This run uses the ASAP7 PDK with modified .lib files. The gates' delay, capacitance and power values were changed, so the results differ from those of the original ASAP7. The other PDK files (.lef, .gds, wire RC) are unchanged.

File: config.mk
export PLATFORM = asap7
export DESIGN_NAME = led595_chain
export DESIGN_NICKNAME = d
export VERILOG_FILES = /design/src/rtl/led595_pkg.sv /design/src/rtl/led595_tick.sv /design/src/rtl/led595_chain.sv
export SDC_FILE = /design/constraint.sdc
export NUM_CORES = 1
export LEC_CHECK = 0
export BUFFER_PORTS_ARGS = -buffer_cell BUFx2_ASAP7_75t_R
export CELL_PAD_IN_SITES_DETAIL_PLACEMENT = 2
export CELL_PAD_IN_SITES_GLOBAL_PLACEMENT = 2
export CORE_ASPECT_RATIO = 2
export CORE_MARGIN = 2
export CORE_UTILIZATION = 38
export CORNER = TC
export DETAILED_ROUTE_END_ITERATION = 7
export GPL_TIMING_DRIVEN = 0
export PLACE_DENSITY = 0.86
export SLEW_MARGIN = 20
export SYNTH_ARGS = -nofsm -noshare
export SYNTH_HDL_FRONTEND = slang
export SYNTH_SLANG_ARGS = --single-unit
export TC_NLDM_LIB_FILES = /design/modified/asap7sc7p5t_AO_RVT_TT_nldm_211120.lib /design/modified/asap7sc7p5t_INVBUF_RVT_TT_nldm_220122.lib /design/modified/asap7sc7p5t_OA_RVT_TT_nldm_211120.lib /design/modified/asap7sc7p5t_SIMPLE_RVT_TT_nldm_211120.lib /design/modified/asap7sc7p5t_SEQ_RVT_TT_nldm_220123.lib
File: constraint.sdc
# times in ps, capacitances in fF
create_clock -name clk -period 335 [get_ports clk]
set_clock_uncertainty 10 [all_clocks]
set_input_delay 67 -clock clk [delete_from_list [all_inputs] [get_ports clk]]
set_output_delay 67 -clock clk [all_outputs]
set_load 1 [all_outputs]
File: src/rtl/led595_pkg.sv
// led595_pkg: shared types and constants for the 74HC595 chain driver.
package led595_pkg;

  typedef enum logic [1:0] {
    IDLE,
    SHIFT,
    LATCH
  } led595_state_t;

  localparam int LED595_BITS_PER_CHIP = 8;

endpackage

File: src/rtl/led595_tick.sv
// led595_tick: one-cycle strobe every DIV system cycles.
module led595_tick #(
  parameter int DIV = 4
) (
  input  logic clk,
  input  logic rst_n,
  input  logic clr,
  output logic tick
);

  localparam int CW = (DIV > 1) ? $clog2(DIV) : 1;
  localparam logic [CW-1:0] LAST = CW'(DIV - 1);

  logic [CW-1:0] r_cnt;

  assign tick = (r_cnt == LAST);

  always_ff @(posedge clk or negedge rst_n) begin
    if (!rst_n) begin
      r_cnt <= '0;
    end else if (clr || tick) begin
      r_cnt <= '0;
    end else begin
      r_cnt <= r_cnt + CW'(1);
    end
  end

endmodule

File: src/rtl/led595_chain.sv
// led595_chain: shifts a parallel word into a 74HC595 daisy chain
// on a divided serial clock, then pulses the storage latch.
import led595_pkg::*;

module led595_chain #(
  parameter int N_CHIPS   = 2,
  parameter int DIV       = 4,
  parameter bit LSB_FIRST = 1'b0
) (
  input  logic                                  clk,
  input  logic                                  rst_n,
  input  logic [LED595_BITS_PER_CHIP*N_CHIPS-1:0] data,
  input  logic                                  valid,
  output logic                                  ready,
  output logic                                  led595_clk,
  output logic                                  led595_dout,
  output logic                                  led595_latch
);

  localparam int W  = LED595_BITS_PER_CHIP * N_CHIPS;
  localparam int BW = $clog2(W);
  localparam logic [BW-1:0] LAST_BIT = BW'(W - 1);

  led595_state_t r_state;
  logic [W-1:0]  r_sr;
  logic [BW-1:0] r_bit;
  logic          r_hi;
  logic [W-1:0]  w_load;
  logic          w_tick;
  logic          w_clr;

  always_comb begin
    w_load = data;
    if (LSB_FIRST) begin
      for (int i = 0; i < W; i++) begin
        w_load[i] = data[W-1-i];
      end
    end
  end

  // Holding the divider clear in IDLE aligns the first low phase to accept.
  assign w_clr       = (r_state == IDLE);
  assign led595_dout = r_sr[W-1];

  led595_tick #(
    .DIV (DIV)
  ) u_tick (
    .clk   (clk),
    .rst_n (rst_n),
    .clr   (w_clr),
    .tick  (w_tick)
  );

  always_ff @(posedge clk or negedge rst_n) begin
    if (!rst_n) begin
      r_state      <= IDLE;
      r_sr         <= '0;
      r_bit        <= '0;
      r_hi         <= 1'b0;
      ready        <= 1'b1;
      led595_clk   <= 1'b0;
      led595_latch <= 1'b0;
    end else begin
      unique case (r_state)
        IDLE: begin
          if (valid) begin
            r_sr    <= w_load;
            r_bit   <= '0;
            r_hi    <= 1'b0;
            ready   <= 1'b0;
            r_state <= SHIFT;
          end
        end
        SHIFT: begin
          if (w_tick) begin
            if (!r_hi) begin
              r_hi       <= 1'b1;
              led595_clk <= 1'b1;
            end else begin
              r_hi       <= 1'b0;
              led595_clk <= 1'b0;
              r_sr       <= {r_sr[W-2:0], 1'b0};
              if (r_bit == LAST_BIT) begin
                r_bit        <= '0;
                led595_latch <= 1'b1;
                r_state      <= LATCH;
              end else begin
                r_bit <= r_bit + BW'(1);
              end
            end
          end
        end
        LATCH: begin
          if (w_tick) begin
            led595_latch <= 1'b0;
            ready        <= 1'b1;
            r_state      <= IDLE;
          end
        end
        default: begin
          r_state <= IDLE;
        end
      endcase
    end
  end

endmodule

File: asap7_excerpts/config.mk
# From asap7/config.mk (excerpt)
# The design's config.mk overrides what is set with ?=.
export DONT_USE_CELLS          = *x1p*_ASAP7* *xp*_ASAP7*
export DONT_USE_CELLS          += SDF* ICG*
export IO_PLACER_H             ?= M4
export IO_PLACER_V             ?= M5
export PLACE_DENSITY ?= 0.60
export MIN_ROUTING_LAYER       ?= M2
export MIN_CLK_ROUTING_LAYER   ?= M4
export MAX_ROUTING_LAYER       ?= M7
File: asap7_excerpts/tech.lef
# From asap7/lef/asap7_tech_1x_201209.lef (excerpt)
LAYER M1
  TYPE ROUTING ;
  DIRECTION VERTICAL ;
  PITCH 0.036 ;
  WIDTH 0.018 ;
END M1
LAYER M2
  TYPE ROUTING ;
  DIRECTION HORIZONTAL ;
  WIDTH 0.018 ;
  PITCH 0.045 0.036 ;
END M2
LAYER M3
  TYPE ROUTING ;
  DIRECTION VERTICAL ;
  PITCH 0.036 ;
  WIDTH 0.018 ;
END M3
LAYER M4
  TYPE ROUTING ;
  DIRECTION HORIZONTAL ;
  PITCH 0.048 ;
  WIDTH 0.024 ;
END M4
LAYER M5
  TYPE ROUTING ;
  DIRECTION VERTICAL ;
  PITCH 0.048 ;
  WIDTH 0.024 ;
END M5
LAYER M6
  TYPE ROUTING ;
  DIRECTION HORIZONTAL ;
  PITCH 0.064 ;
  WIDTH 0.032 ;
END M6
LAYER M7
  TYPE ROUTING ;
  DIRECTION VERTICAL ;
  PITCH 0.064 ;
  WIDTH 0.032 ;
  TYPE ROUTING ;
  DIRECTION VERTICAL ;
END M7
# From asap7/lef/asap7sc7p5t_28_R_1x_220121a.lef (excerpt)
SITE asap7sc7p5t
  CLASS CORE ;
  SIZE 0.054 BY 0.270 ;
END asap7sc7p5t
File: asap7_excerpts/setRC.tcl
# From asap7/setRC.tcl (excerpt)
# kohm/um and fF/um, for estimates until the routed wires are extracted.
set_layer_rc -layer M2 -resistance 4.62311E-02 -capacitance 1.84542E-01
set_layer_rc -layer M3 -resistance 3.63251E-02 -capacitance 1.53955E-01
set_layer_rc -layer M4 -resistance 2.03083E-02 -capacitance 1.89434E-01
set_layer_rc -layer M5 -resistance 1.93005E-02 -capacitance 1.71593E-01
set_layer_rc -layer M6 -resistance 1.18619E-02 -capacitance 1.76146E-01
set_layer_rc -layer M7 -resistance 1.25311E-02 -capacitance 1.47030E-01
set_wire_rc -signal -resistance 3.23151E-02 -capacitance 1.73323E-01
set_wire_rc -clock -resistance 5.13971E-02 -capacitance 1.44549E-01
File: asap7_excerpts/modified/cells.lib
/* modified .lib: these are not the original PDK's values */
/* An excerpt, not the whole library; the values are the modified ones that the flow read. Cells:
   for some kinds of gate, the type with the most instances after synthesis of the first run. It
   also covers part of the worst setup path after synthesis of the first run. Delay tables are given
   for some arcs of that path, cut to the rows and columns near its slews and loads. Where several
   tables fit an arc's edges, the slowest sets its delay; tables that set no delay on this path are
   left out. The other tables are samples, cut to their first index points. Units and nominal
   conditions, the same in each file, are given once. Other cells, attributes and tables are
   omitted. */
/* /design/modified/asap7sc7p5t_AO_RVT_TT_nldm_211120.lib (modified) */
library (asap7sc7p5t_AO_RVT_TT_nldm_211120) {
  delay_model : table_lookup;
  capacitive_load_unit (1,ff);
  leakage_power_unit : "1pW";
  time_unit : "1ps";
  voltage_unit : "1V";
  input_threshold_pct_fall : 50;
  input_threshold_pct_rise : 50;
  nom_voltage : 0.7;
  output_threshold_pct_fall : 50;
  output_threshold_pct_rise : 50;
  slew_lower_threshold_pct_fall : 10;
  slew_lower_threshold_pct_rise : 10;
  slew_upper_threshold_pct_fall : 90;
  slew_upper_threshold_pct_rise : 90;
  lu_table_template (delay_template_7x7_x1) {
    variable_1 : input_net_transition;
    variable_2 : total_output_net_capacitance;
  }
  power_lut_template (power_template_7x7_x1) {
    variable_1 : input_transition_time;
    variable_2 : total_output_net_capacitance;
  }
  cell (AO21x2_ASAP7_75t_R) {
    area : 0.10206;
    pin (Y) {
      direction : output;
      function : "(A1 * A2) + (B)";
      max_capacitance : 92.16;
      timing () {
        related_pin : "B";
        timing_sense : positive_unate;
        timing_type : combinational;
        when : "(!A1 * A2)";
        cell_rise (delay_template_7x7_x1) {
          index_1 ("20, 40");
          index_2 ("1.44, 2.88");
          values ( \
            "20.4858, 23.7211", \
            "25.5144, 28.7221" \
          );
        }
      }
    }
    pin (A1) {
      direction : input;
      capacitance : 0.561902;
    }
    pin (A2) {
      direction : input;
      capacitance : 0.577518;
    }
    pin (B) {
      direction : input;
      capacitance : 0.57817;
    }
  }
  cell (AOI21x1_ASAP7_75t_R) {
    area : 0.11664;
    leakage_power () {
      value : 144.733;
    }
    pin (Y) {
      direction : output;
      function : "(!A1 * !B) + (!A2 * !B)";
      max_capacitance : 23.04;
      internal_power () {
        related_pin : "B";
        when : "(!A1 * !A2)";
        rise_power (power_template_7x7_x1) {
          index_1 ("5, 10, 20");
          index_2 ("0.36, 0.72, 1.44");
          values ( \
            "0.159804, 0.162291, 0.165325", \
            "0.156185, 0.159277, 0.162075", \
            "0.15602, 0.155981, 0.156952" \
          );
        }
      }
    }
    pin (A1) {
      direction : input;
      capacitance : 1.12365;
    }
    pin (A2) {
      direction : input;
      capacitance : 0.972922;
    }
    pin (B) {
      direction : input;
      capacitance : 1.14571;
    }
  }
}
/* /design/modified/asap7sc7p5t_INVBUF_RVT_TT_nldm_220122.lib (modified) */
library (asap7sc7p5t_INVBUF_RVT_TT_nldm_211120) {
  lu_table_template (delay_template_7x7_x1) {
    variable_1 : input_net_transition;
    variable_2 : total_output_net_capacitance;
  }
  cell (BUFx3_ASAP7_75t_R) {
    area : 0.08748;
    leakage_power () {
      value : 280.351;
    }
    pin (Y) {
      direction : output;
      function : "A";
      max_capacitance : 92.16;
      timing () {
        related_pin : "A";
        timing_sense : positive_unate;
        timing_type : combinational;
        cell_rise (delay_template_7x7_x1) {
          index_1 ("20, 40");
          index_2 ("5.76, 11.52");
          values ( \
            "26.4218, 34.066", \
            "31.6829, 39.4234" \
          );
        }
      }
    }
    pin (A) {
      direction : input;
      capacitance : 0.59811;
    }
  }
  cell (INVx1_ASAP7_75t_R) {
    area : 0.04374;
    leakage_power () {
      value : 59.8558;
    }
    pin (Y) {
      direction : output;
      function : "!A";
      max_capacitance : 46.08;
    }
    pin (A) {
      direction : input;
      capacitance : 0.719116;
    }
  }
  cell (INVx2_ASAP7_75t_R) {
    area : 0.05832;
    pin (Y) {
      direction : output;
      function : "!A";
      max_capacitance : 92.16;
      timing () {
        related_pin : "A";
        timing_sense : negative_unate;
        timing_type : combinational;
        cell_rise (delay_template_7x7_x1) {
          index_1 ("40, 80");
          index_2 ("2.88, 5.76");
          values ( \
            "21.0877, 29.2018", \
            "28.6047, 40.0053" \
          );
        }
      }
    }
    pin (A) {
      direction : input;
      capacitance : 1.38366;
    }
  }
}
/* /design/modified/asap7sc7p5t_OA_RVT_TT_nldm_211120.lib (modified) */
library (asap7sc7p5t_OA_RVT_TT_nldm_211120) {
  lu_table_template (delay_template_7x7_x1) {
    variable_1 : input_net_transition;
    variable_2 : total_output_net_capacitance;
  }
  power_lut_template (power_template_7x7_x1) {
    variable_1 : input_transition_time;
    variable_2 : total_output_net_capacitance;
  }
  cell (OA211x2_ASAP7_75t_R) {
    area : 0.11664;
    leakage_power () {
      value : 164.784;
    }
    pin (Y) {
      direction : output;
      function : "(A1 * B * C) + (A2 * B * C)";
      max_capacitance : 92.16;
      timing () {
        related_pin : "A1";
        timing_sense : positive_unate;
        timing_type : combinational;
        cell_rise (delay_template_7x7_x1) {
          index_1 ("5, 10");
          index_2 ("1.44, 2.88");
          values ( \
            "43.2417, 50.1234", \
            "45.5577, 52.448" \
          );
        }
      }
      internal_power () {
        related_pin : "C";
        when : "(!A1 * A2 * B)";
        rise_power (power_template_7x7_x1) {
          index_1 ("5, 10, 20");
          index_2 ("1.44, 2.88, 5.76");
          values ( \
            "0.153259, 0.158293, 0.164725", \
            "0.151654, 0.156801, 0.163675", \
            "0.15051, 0.155263, 0.161724" \
          );
        }
      }
    }
    pin (A1) {
      direction : input;
      capacitance : 0.571068;
    }
    pin (A2) {
      direction : input;
      capacitance : 0.604782;
    }
    pin (B) {
      direction : input;
      capacitance : 0.46076;
    }
    pin (C) {
      direction : input;
      capacitance : 0.473211;
    }
  }
}
/* /design/modified/asap7sc7p5t_SIMPLE_RVT_TT_nldm_211120.lib (modified) */
library (asap7sc7p5t_SIMPLE_RVT_TT_nldm_211120) {
  lu_table_template (delay_template_7x7_x1) {
    variable_1 : input_net_transition;
    variable_2 : total_output_net_capacitance;
  }
  cell (AND2x4_ASAP7_75t_R) {
    area : 0.1458;
    pin (Y) {
      direction : output;
      function : "(A * B)";
      max_capacitance : 184.32;
      timing () {
        related_pin : "B";
        timing_sense : positive_unate;
        timing_type : combinational;
        cell_rise (delay_template_7x7_x1) {
          index_1 ("20, 40");
          index_2 ("2.88, 5.76, 11.52");
          values ( \
            "43.7152, 50.3931, 62.1375", \
            "52.8698, 59.7149, 71.6476" \
          );
        }
      }
    }
    pin (A) {
      direction : input;
      capacitance : 1.16601;
    }
    pin (B) {
      direction : input;
      capacitance : 1.12452;
    }
  }
  cell (AND3x1_ASAP7_75t_R) {
    area : 0.08748;
    leakage_power () {
      value : 106.806;
    }
    pin (Y) {
      direction : output;
      function : "(A * B * C)";
      max_capacitance : 46.08;
    }
    pin (A) {
      direction : input;
      capacitance : 0.672321;
    }
    pin (B) {
      direction : input;
      capacitance : 0.630437;
    }
    pin (C) {
      direction : input;
      capacitance : 0.629611;
    }
  }
  cell (NAND2x1_ASAP7_75t_R) {
    area : 0.08748;
    leakage_power () {
      value : 122.256;
    }
    pin (Y) {
      direction : output;
      function : "(!A) + (!B)";
      max_capacitance : 46.08;
      timing () {
        related_pin : "A";
        timing_sense : negative_unate;
        timing_type : combinational;
        cell_rise (delay_template_7x7_x1) {
          index_1 ("5, 10, 20");
          index_2 ("0.72, 1.44");
          values ( \
            "10.5846, 13.6081", \
            "12.3343, 15.4571", \
            "16.0657, 19.1296" \
          );
        }
      }
    }
    pin (A) {
      direction : input;
      capacitance : 0.910968;
    }
    pin (B) {
      direction : input;
      capacitance : 0.911105;
    }
  }
  cell (NOR2x1_ASAP7_75t_R) {
    area : 0.08748;
    leakage_power () {
      value : 65.6502;
    }
    pin (Y) {
      direction : output;
      function : "(!A * !B)";
      max_capacitance : 46.08;
      timing () {
        related_pin : "A";
        timing_sense : negative_unate;
        timing_type : combinational;
        cell_rise (delay_template_7x7_x1) {
          index_1 ("5, 10");
          index_2 ("0.72, 1.44, 2.88");
          values ( \
            "10.0658, 13.1087, 19.1032", \
            "11.6966, 14.7635, 20.7891" \
          );
        }
      }
    }
    pin (A) {
      direction : input;
      capacitance : 1.04141;
    }
    pin (B) {
      direction : input;
      capacitance : 1.05787;
    }
  }
  cell (OR3x1_ASAP7_75t_R) {
    area : 0.08748;
    leakage_power () {
      value : 90.8836;
    }
    pin (Y) {
      direction : output;
      function : "(A) + (B) + (C)";
      max_capacitance : 46.08;
      timing () {
        related_pin : "A";
        timing_sense : positive_unate;
        timing_type : combinational;
        cell_rise (delay_template_7x7_x1) {
          index_1 ("5, 10");
          index_2 ("0.72, 1.44, 2.88");
          values ( \
            "14.3691, 17.6742, 23.9552", \
            "16.1788, 19.4777, 25.7686" \
          );
        }
      }
    }
    pin (A) {
      direction : input;
      capacitance : 0.532358;
    }
    pin (B) {
      direction : input;
      capacitance : 0.497756;
    }
    pin (C) {
      direction : input;
      capacitance : 0.498013;
    }
  }
  cell (TIEHIx1_ASAP7_75t_R) {
    area : 0.04374;
    leakage_power () {
      value : 0.955748;
    }
    pin (H) {
      direction : output;
      function : "1";
    }
  }
  cell (XOR2x2_ASAP7_75t_R) {
    area : 0.16038;
    leakage_power () {
      value : 160.328;
    }
    pin (Y) {
      direction : output;
      function : "(A * !B) + (!A * B)";
      max_capacitance : 92.16;
      timing () {
        related_pin : "A";
        timing_sense : positive_unate;
        timing_type : combinational;
        when : "!B";
        cell_rise (delay_template_7x7_x1) {
          index_1 ("5, 10, 20");
          index_2 ("1.44, 2.88");
          values ( \
            "33.1482, 38.7699", \
            "34.884, 40.502", \
            "38.1027, 43.6945" \
          );
        }
      }
    }
    pin (A) {
      direction : input;
      capacitance : 0.801128;
    }
    pin (B) {
      direction : input;
      capacitance : 0.845667;
    }
  }
}
/* /design/modified/asap7sc7p5t_SEQ_RVT_TT_nldm_220123.lib (modified) */
library (asap7sc7p5t_SEQ_RVT_TT_nldm_220123) {
  lu_table_template (delay_template_7x7) {
    variable_1 : input_net_transition;
    variable_2 : total_output_net_capacitance;
  }
  power_lut_template (passive_power_template_7x1) {
    variable_1 : input_transition_time;
  }
  cell (DFFASRHQNx1_ASAP7_75t_R) {
    area : 0.37908;
    leakage_power () {
      value : 380.893;
    }
    pin (QN) {
      direction : output;
      function : "IQN";
      max_capacitance : 46.08;
      timing () {
        related_pin : "CLK";
        timing_sense : non_unate;
        timing_type : rising_edge;
        cell_fall (delay_template_7x7) {
          index_1 ("5, 10");
          index_2 ("1.44, 2.88, 5.76");
          values ( \
            "76.7356, 88.7253, 106.452", \
            "79.0124, 91.0079, 108.734" \
          );
        }
      }
    }
    pin (CLK) {
      direction : input;
      capacitance : 0.546221;
      internal_power () {
        when : "(!D * !RESETN * !SETN * !QN)";
        rise_power (passive_power_template_7x1) {
          index_1 ("5, 10, 20");
          values ( \
            "0.149528, 0.1479, 0.145168" \
          );
        }
      }
    }
    pin (D) {
      direction : input;
      capacitance : 0.662781;
    }
    pin (RESETN) {
      direction : input;
      capacitance : 0.872952;
    }
    pin (SETN) {
      direction : input;
      capacitance : 1.27375;
    }
    ff (IQN,IQNN) {
      clear : "!SETN";
      clocked_on : "CLK";
      next_state : "!D";
      preset : "!RESETN";
    }
  }
}
The following results are with the modified .lib, not the original.
# --- Word-level counts from Yosys, hierarchy flattened ---
# Index checks and enable logic that the tools add are counted.
totals:
  mem_count: 0
  ramBits: 0
  latch_bits: 0
  mem_bits_ro: 0
  regBits: 28
classes:
  n_mul: 0
  bitwise: 0
  eq_ne: 9
  add_sub_neg: 2
  shifts: 0
  mux: 27
  div_mod_pow: 0
  order_cmp: 0
  n_reduce_logical: 11
ops:
  columns: ["op", "n"]
  rows:
  - ["$mux W16", 3]
  - ["$pmux W16 S2", 1]
  - ["$mux W4", 4]
  - ["$mux W2", 6]
  - ["$reduce_and A5 Y1", 2]
  - ["$mux W1", 8]
  - ["$pmux W4 S2", 1]
  - ["$ne A2 B2 Y1 const B", 3]
  - ["$pmux W1 S2", 3]
  - ["$pmux W2 S3", 1]
  - ["$reduce_and A3 Y1", 2]
  - ["$reduce_bool A2 Y1", 3]
  - ["$add A4 B1 Y4 const B", 1]
  - ["$eq A2 B2 Y1 const B", 2]
  - ["$eq A4 B4 Y1 const B", 1]
  - ["$ne A2 B1 Y1 const B", 2]
  - ["$reduce_and A4 Y1", 1]
  - ["$add A2 B1 Y2 const B", 1]
  - ["$eq A2 B1 Y1 const B", 1]
  - ["$logic_not A2 Y1", 1]
  - ["$reduce_and A2 Y1", 1]
  - ["$logic_or A1 B1 Y1", 1]

# --- Longest topological paths before layout ---
# Gate-level depths: netlist of the first run.
depth:
  depth_word: 5
  depth_mapped: 7
  ltp_nobuf: 4

# --- Cells and area by module ---
# Synthesis of the first run repeated with hierarchy kept, for this count alone.
hier_totals:
  cells_unflattened: 170
  hier_area_um2: 23.051
by_module_without_submodules:
  columns: ["mod", "area_each_um2", "cells_each", "n_inst"]
  rows:
  - ["led595_chain", 21.710, 162, 1]
  - ["led595_tick", 1.341, 8, 1]

# --- Least setup slack after synthesis of the first run ---
# No wires, ideal clock.
synth_timing:
  path_kind: "register -> register"
  startpoint: "reg r_state[0]"
  endpoint: "reg r_bit[2]"
  period_less_slack_ps: 314.5
  required_ps: 300.2
  path_stages_with_launch: 6
  setup_slack_ps: 20.5
  setup_ps: 24.8
  arrival_ps: 279.6
  path_cell_list: "DFFASRHQNx1 INVx2 AND2x4 BUFx3 AND4x1 AO21x2"
synth_between:
  elab_chain_cells: 3
synth_rtl:
  columns: ["item", "line_no", "text"]
  rows:
  - ["start, declared", "led595_chain.sv:24", "led595_state_t r_state;"]
  - ["start signal, assigned", "led595_chain.sv:56", "r_state <= IDLE;"]
  - ["start signal, assigned", "led595_chain.sv:71", "r_state <= SHIFT;"]
  - ["start signal, assigned", "led595_chain.sv:86", "r_state <= LATCH;"]
  - ["$eq A2 B1 Y1 / $logic_not A2 Y1 (equally long branches)", "led595_chain.sv:64", "unique case (r_state)"]
  - ["$ne A2 B1 Y1 (no source line), or another cell as far along", null, null]
  - ["$reduce_and A4 Y1 (no source line)", null, null]
  - ["end signal, assigned", "led595_chain.sv:88", "r_bit <= r_bit + BW'(1);"]
  - ["end, declared", "led595_chain.sv:26", "logic [BW-1:0] r_bit;"]
# Parallel ways exist; a longest one is shown, timed or not.
# A chain may end at the register's enable or synchronous reset.

# --- Final worst setup path of the first run ---
layout_timing:
  startpoint: "reg u_tick.r_cnt[1]"
  endpoint: "reg r_sr[2]"
layout_between:
  elab_chain_cells: 3
layout_rtl:
  columns: ["item", "line_no", "text"]
  rows:
  - ["start, declared", "led595_tick.sv:14", "logic [CW-1:0] r_cnt;"]
  - ["start signal, assigned", "led595_tick.sv:24", "r_cnt <= r_cnt + CW'(1);"]
  - ["$eq A2 B2 Y1", "led595_tick.sv:16", "assign tick = (r_cnt == LAST);"]
  - ["$ne A2 B1 Y1 (no source line)", null, null]
  - ["$reduce_and A4 Y1 (no source line)", null, null]
  - ["end signal, assigned", "led595_chain.sv:67", "r_sr <= w_load;"]
  - ["end signal, assigned", "led595_chain.sv:82", "r_sr <= {r_sr[W-2:0], 1'b0};"]
  - ["end, declared", "led595_chain.sv:25", "logic [W-1:0] r_sr;"]
# No other way between the ends.

# --- Cells and area after synthesis of the first run, for the excerpt's cell types ---
synth_cells_by_type:
  columns: ["cell_type", "n", "area_um2"]
  rows:
  - ["DFFASRHQNx1", 28, 10.614]
  - ["INVx1", 24, 1.050]
  - ["OR3x1", 19, 1.662]
  - ["AOI21x1", 17, 1.983]
  - ["OA211x2", 15, 1.750]
  - ["BUFx3", 5, 0.437]
  - ["AND3x1", 4, 0.350]
  - ["AO21x2", 3, 0.306]
  - ["NOR2x1", 3, 0.262]
  - ["XOR2x2", 2, 0.321]
  - ["NAND2x1", 2, 0.175]
  - ["INVx2", 2, 0.117]
  - ["AND2x4", 1, 0.146]
  - ["TIEHIx1", 1, 0.044]
  - ["other types (12)", 27, 2.624]
  - ["total", 153, 21.841]

# --- Cell delays on the worst setup path before layout of the first run ---
# No wires, ideal clock.
synth_launch:
  path_kind: "register -> register"
  launch_clk_at_ps: 0.0
synth_path_arcs:
  columns: ["cell_type", "arc", "edge_in_out", "input_slew_ps", "fanout", "load_cap_fF", "arc_delay_ps"]
  rows:
  - ["DFFASRHQNx1", "CLK->QN", "rise->fall", 0.0, 6, 4.32, 95.3]
  - ["INVx2", "A->Y", "fall->rise", 62.4, 6, 4.04, 29.3]
  - ["AND2x4", "B->Y", "rise->rise", 34.1, 4, 2.38, 49.0]
  - ["BUFx3", "A->Y", "rise->rise", 20.9, 10, 6.07, 27.1]
  - ["AND4x1", "C->Y", "rise->rise", 21.6, 1, 0.57, 58.7]
  - ["AO21x2", "B->Y", "rise->rise", 26.3, 1, 0.66, 20.3]
synth_capture:
  arrival_ps: 279.6
  required_ps: 300.2
  setup_slack_ps: 20.5

The following results are with the modified .lib, not the original.
==> results of run 1 <==
[path summary, 6_finish.rpt]
check | from | end | slack [ps] | depth (start not counted)
max | u_tick.r_cnt[1] | r_sr[2] | 12 | 5
min | rst_n | r_sr[13] | 13 | 2
max reg2reg | u_tick.r_cnt[1] | r_sr[2] | 12 | 5
min reg2reg | r_sr[11] | r_sr[11] | 60 | 1
max in group asynchronous | rst_n | ready | 216 | 2
min in group clk | valid | r_hi | 22 | 3
[cell usage after synthesis (3+ instances only)]
| library cell | number | area (µm²) |
|---|---|---|
| INVx1 | 24 | 1.05 |
| BUFx2 | 5 | 0.365 |
| OR3x1 | 19 | 1.66 |
| AOI21x1 | 17 | 1.98 |
| DFFASRHQNx1 | 28 | 10.6 |
| OA211x2 | 15 | 1.75 |
| NOR2x1 | 3 | 0.262 |
| AND4x1 | 3 | 0.306 |
| AO21x2 | 3 | 0.306 |
| BUFx3 | 5 | 0.437 |
| AO21x1 | 7 | 0.612 |
| AND3x1 | 4 | 0.350 |
[stage by stage]
stage	util [%]	setup TNS (ps)	total power, µW
final	50.6	0	294
after global routing	50.6	0	308
after CTS	49.6	0	288
after detailed placement	48.3	-141	237
after global placement	48.3	-1.14	230
after floorplan	-	0	208
[worst register-to-register path, delay by kind of cell (launching register included)]
kind | cells | stage delay, ps
DFF | 1 | 110
buffers and inverters | 2 | 78
and+or+nand+nor | 1 | 56
AOI/OAI and AO/OA | 2 | 46
[flip-flops by register name, summed over array words and instances (netlist names)]
name,cells
r_sr,16
r_bit,4
r_state,2
u_tick.r_cnt,2
led595_clk,1
led595_latch,1
r_hi,1
ready,1
[cells in the final DEF (no fill, tap or decap), drive strengths merged, types with 4 or more instances in the layout]
cell type and instances:
TIEHI 28, OR3 19, AND3 4, AOI21 17, INV 26, DFFASRHQN 28, BUF 45, OA211 15
AO21 10
[layout make-up]
cell class / count / area (µm²) / area share, %
Sequential cell: 28 / 10.6 / 37.7
Multi-Input combinational cell: 87 / 9.10 / 32.3
Timing Repair Buffer: 30 / 2.29 / 8.12
Tap cell: 78 / 2.27 / 8.07
Tie cell: 28 / 1.22 / 4.35
Inverter: 26 / 1.17 / 4.14
Buffer: 11 / 0.977 / 3.47
Clock buffer: 4 / 0.539 / 1.91
[per-layer routing]
| metal | share of wire (%) | routed length [µm] | global-route usage, % |
|---|---|---|---|
| M5 | 4.1 | 23 | 2.23 |
| M6 | 0 | 0 | 0 |
| M2 | 34 | 190 | 9.55 |
| M4 | 6.3 | 35 | 1.41 |
| M3 | 55 | 305 | 11.2 |
| M7 | 0 | 0 | 0 |
[timing repair]
| item | CTS | global route |
|---|---|---|
| hold endpoints to repair | 0 | 3 |
| setup buffers | 2 | 5 |
| hold buffers | 0 | 1 |
| endpoints found under the setup margin | 19 | 13 |
| gates resized for setup | 0 | 1 |
[logic make-up after synthesis]
group	count (synthesis)	share of synthesized area [%]
other	1	0.200
buffers and inverters	37	9.55
flip-flops	28	48.6
XOR/XNOR	2	1.47
AO/OA/AOI/OAI	48	24.6
AND/OR/NAND/NOR	37	15.6
[power by group through the flow]
stage	clock (µW)	combinational (µW)	sequential (µW)
CTS	52.2	123	113
detailed placement	0	121	116
finish	51.9	130	112
global route	55.1	138	115
global placement	0	117	113
floorplan	0	98.9	109
==> out/results.ini, run 1 <==
[sta]
whs_ps=13.2
worst_slew_pin_slew_ps=146
fmax_ghz=3.09
worst_slack_ps=11.6
slew_violations=0
finalSetupViolCount=0
rsz0062_at_grt=no
fin_crit_ps=323
hold_viol=0
max-slew-margin-rel_pct=54.4
fin_crit_sh_pct=96.5

[critical_path]
cpLargestDelayFamily=flip-flops
cpPeakStageDelay_ps=110
critPathKind=reg2reg
worstPathMaxFanout=10
path_cells=OR4x1 -> AO21x1 -> BUFx2 -> BUFx2 -> AOI21x1
required_ps=357
crit_top_cell=BUFx2
cp-end-kind=flop
worst_path_max_delay_cell=DFFASRHQNx1
critical_path_buf_inv_count=2
crit_arrival_ps=345
critPathLaunchType=flop

[cts]
root_buffer=BUFx2
cts.clk_slew.worst_paths_ps=55
cts-buffers-inserted=3
clk_latency_ps=56
cts_tree=done
htree_levels=1
cts_sinks=28
clock_path_buffers=2

[final_layout]
fin_cells=292
finalInstanceArea_um2=28.2
syn_to_final_growth_pct=29.0
final_nets=234
fillers=389
layout-drive-gt1-share_pct=33.6
antenna_cells=0

[power_and_ir_drop]
seqPwrFrac_pct=38.2
switching_share_pct=48.0
power.internal_uw=153
leakagePower_uw=0.0258
powerDensity_nw_per_um2=10400
power_frac_comb_pct=44.1
clkPwrFrac_pct=17.7
ir_drop_mv=4.94
p_switching_uw=141

[logic_synthesis]
synth_area_um2=21.8
async_flop_share_pct=100
syn_inst=153
synth_cell_types=26
ys_seq_area_share_pct=48.6
syn_area_per_cell_um2=0.143
ys.flop_type=DFFASRHQNx1
ys.warnings.count=1
ys_ff_latch=28

[die]
pin_count=23
die_h_um=14.7
core-area_um2=55.7
die_area_um2=138
start_util_pct=39.2
core.rowCount=39
dieWidth_um=9.36

[placement]
place_inst=280
place_area_um2=26.9
preCtsSetupSlack_ps=-13.4
io_buffer_count=22
place_congestion=0.520
hpwl_um=417

[flow_run]
cap_viol_max_count=0

[detailed_routing]
vias=1618
drtPass1Iterations=3
drt_wl_total_um=555
wire_per_inst_um=1.90
vias_per_cell=5.54
ant_nets=0
drc=0
drt_first_iter_violations=77

[global_routing]
grt_pass1_vias=1688
grt.total_usage_pct=5.07
grt_pass1_wl_um=882
grt_max_degree=29
grt_overflow=0

[min_path]
hold_class=in2async

[status]
outcome=finished clean

Note: power is estimated with default switching activity, not from simulation.
==> run 2, diff against run 1 <==
--- a/config.mk
+++ b/config.mk
@@ -5,12 +5,13 @@
 export SDC_FILE = /design/constraint.sdc
 export NUM_CORES = 1
 export LEC_CHECK = 0
+export ABC_AREA = 1
 export BUFFER_PORTS_ARGS = -buffer_cell BUFx2_ASAP7_75t_R
 export CELL_PAD_IN_SITES_DETAIL_PLACEMENT = 2
 export CELL_PAD_IN_SITES_GLOBAL_PLACEMENT = 2
 export CORE_ASPECT_RATIO = 2
 export CORE_MARGIN = 2
-export CORE_UTILIZATION = 38
+export CORE_UTILIZATION = 37
 export CORNER = TC
 export DETAILED_ROUTE_END_ITERATION = 7
 export GPL_TIMING_DRIVEN = 0
The following results are with the modified .lib, not the original.
==> run 2 against run 1 <==
  * Routed wire length decreased by 5.9%
  * First-iteration DRC count fell by 53%
  * Fmax rose by 0.96%
  * Power rose by 59%
  * Sequential share of layout area decreased by 2.5 points
==> out/results.ini, run 2 <==
[status]
outcome=finished clean

[critical_path]
worst_path_max_delay_cell=DFFASRHQNx1
critical_path_buf_inv_count=4
cpLargestDelayFamily=buffers and inverters
cp-end-kind=flop
crit_arrival_ps=345
worstPathMaxFanout=10
cpPeakStageDelay_ps=90
required_ps=360
critPathKind=reg2reg
critPathLaunchType=flop
crit_top_cell=NAND2x1
cp.depth=9
path_cells=BUFx3 -> NAND2x1 -> INVx1 -> NAND2x1 -> AOI21x1 -> BUFx6f -> NOR2x1 -> INVx1 -> NAND2x1
r2r_cells=9

[final_layout]
top_regs=r_sr x16, r_bit x4
fin_util_pct=48.2
final_nets=271
regMostFlops=r_sr
fillers=463
layout-drive-gt1-share_pct=15.5
multiInputGateArea_um2=11.4
finalInstanceArea_um2=30.2
largest_register_ffs=16
final_cell_mix=47 x NAND2x1, 41 x NOR2x1, 35 x INVx1
syn_to_final_growth_pct=24.2
antenna_cells=0
final_common_cell=NAND2x1
final-seq-area_um2=10.6

[global_routing]
grt_pass1_wl_um=859
grt_pass1_vias=1736
grt_use_m3_pct=10.0
gr-usage-m2_pct=8.20
grt.total_usage_pct=4.38
m4_usage_pct=1.02
grt_max_degree=29
grt_overflow=0
busiest_layer=M3

[power_and_ir_drop]
ir_drop_mv=5.74
leakagePower_uw=0.0216
powerDensity_nw_per_um2=15500

[cts]
clk_latency_ps=57
cts_setup_buffers=3
htree_levels=1
clock_path_buffers=2
post_cts_resize_count=0
cts_tree=done
cts-hold-fix-buffers=0
cts-buffers-inserted=3
cts_sinks=28
cts.clk_slew.worst_paths_ps=31
root_buffer=BUFx4

[logic_synthesis]
synthTopCellsByArea=DFFASRHQNx1 44%, NAND2x1 17%, NOR2x1 15%, INVx1 6.3%, AOI21x1 5.8%
synth_cell_types=19
syn_area_per_cell_um2=0.125
synth_area_um2=24.3
async_flop_share_pct=100
yosys.area.top_type=DFFASRHQNx1
ys.warnings.count=1
synth_most_common_cell=NAND2x1
syn_inst=195
ys_ff_latch=28
yosys-top-cells-count=47 x NAND2x1, 41 x NOR2x1, 35 x INVx1, 28 x DFFASRHQNx1, 14 x AO21x1
ys_seq_area_share_pct=43.6
ys.flop_type=DFFASRHQNx1
synth_top_area_share_pct=43.6

[sta]
fmax_ghz=3.12
worst_slack_ps=14.7
slew_violations=0
hold_viol=0
max-slew-margin-rel_pct=53.9
rsz0062_at_grt=no
fin_crit_sh_pct=95.6
finalSetupViolCount=0
worst_slew_pin_slew_ps=148
fin_crit_ps=320

[placement]
place_congestion=0.521
hpwl_um=405
io_buffer_count=22
place_area_um2=29.5
preCtsSetupSlack_ps=-9.86

[die]
core-area_um2=62.8
start_util_pct=38.8
core.rowCount=41
die_h_um=15.5
dieWidth_um=9.73
die_area_um2=151
pin_count=23

[detailed_routing]
drtPass1Iterations=2
drt_first_iter_violations=36
drt_wl_total_um=522
drc=0
wire_per_inst_um=1.57
ant_nets=0
vias_per_cell=4.94
vias=1645

[min_path]
hold_class=in2async

[flow_run]
cap_viol_max_count=0

## run 2: changes by cell type after synthesis, sizes merged, moves of 2 or more
cell	delta
AND3	-3
AND4	-3
AO21	+4
AOI21	-5
BUF	-4
INV	+10
NAND2	+46
NOR2	+38
OA21	-2
OA211	-15
OR3	-18
XOR2	-2
## run 2: metal layers
metal | share of wire (%) | routed length [µm] | vias up
M1 | - | - | 659
M2 | 35 | 183 | 927
M3 | 57 | 298 | 45
M4 | 4.0 | 21 | 14
M5 | 3.6 | 19 | 0
M6 | 0 | 0 | 0
M7 | 0 | 0 | -
## run 2: cell families after synthesis
family	synth area share [%]
simple gates	34.0
other cells	0.180
buf+inv	9.35
flops	43.6
compound gates	12.9
## run 2: final cells by class
cell class	instances	share of cell area, %
timing repair buffer	25	6.17
sequential	28	35.1
buffer	7	2.27
clock buffer	4	1.50
tap	82	7.91
tie	28	4.05
inverter	36	5.26
multi-input combinational	123	37.7
## run 2: per-stage QoR
stage	hold WS, ps	cells	power [µW]	setup TNS (ps)
floorplan	21.8	222	370	0
global placement	65.2	326	412	-4.30
detailed placement	66.4	326	419	-42.7
CTS	7.90	333	473	0
global route	6.01	333	497	0
finish	3.11	333	467	0
## run 2: power by group
part           total (µW)  internal (µW)  leakage [µW]  switching (µW)
clock                48.4           13.6      0.000771            34.8
combinational         296           81.5        0.0147             215
sequential            123           85.2       0.00608            37.6
total                 467            180        0.0216             287
## run 2: path summary, 6_finish.rpt
| path | startpoint | to | slack (ps) |
|---|---|---|---|
| hold reg to reg | r_hi | r_hi | 64 |
| setup reg to reg | r_state[0] | r_sr[12] | 15 |
| max in group asynchronous | rst_n | ready | 225 |
| hold / removal | rst_n | r_sr[9] | 3 |
| min in group clk | data[15] | r_sr[15] | 10 |
| setup / recovery | r_state[0] | r_sr[12] | 15 |
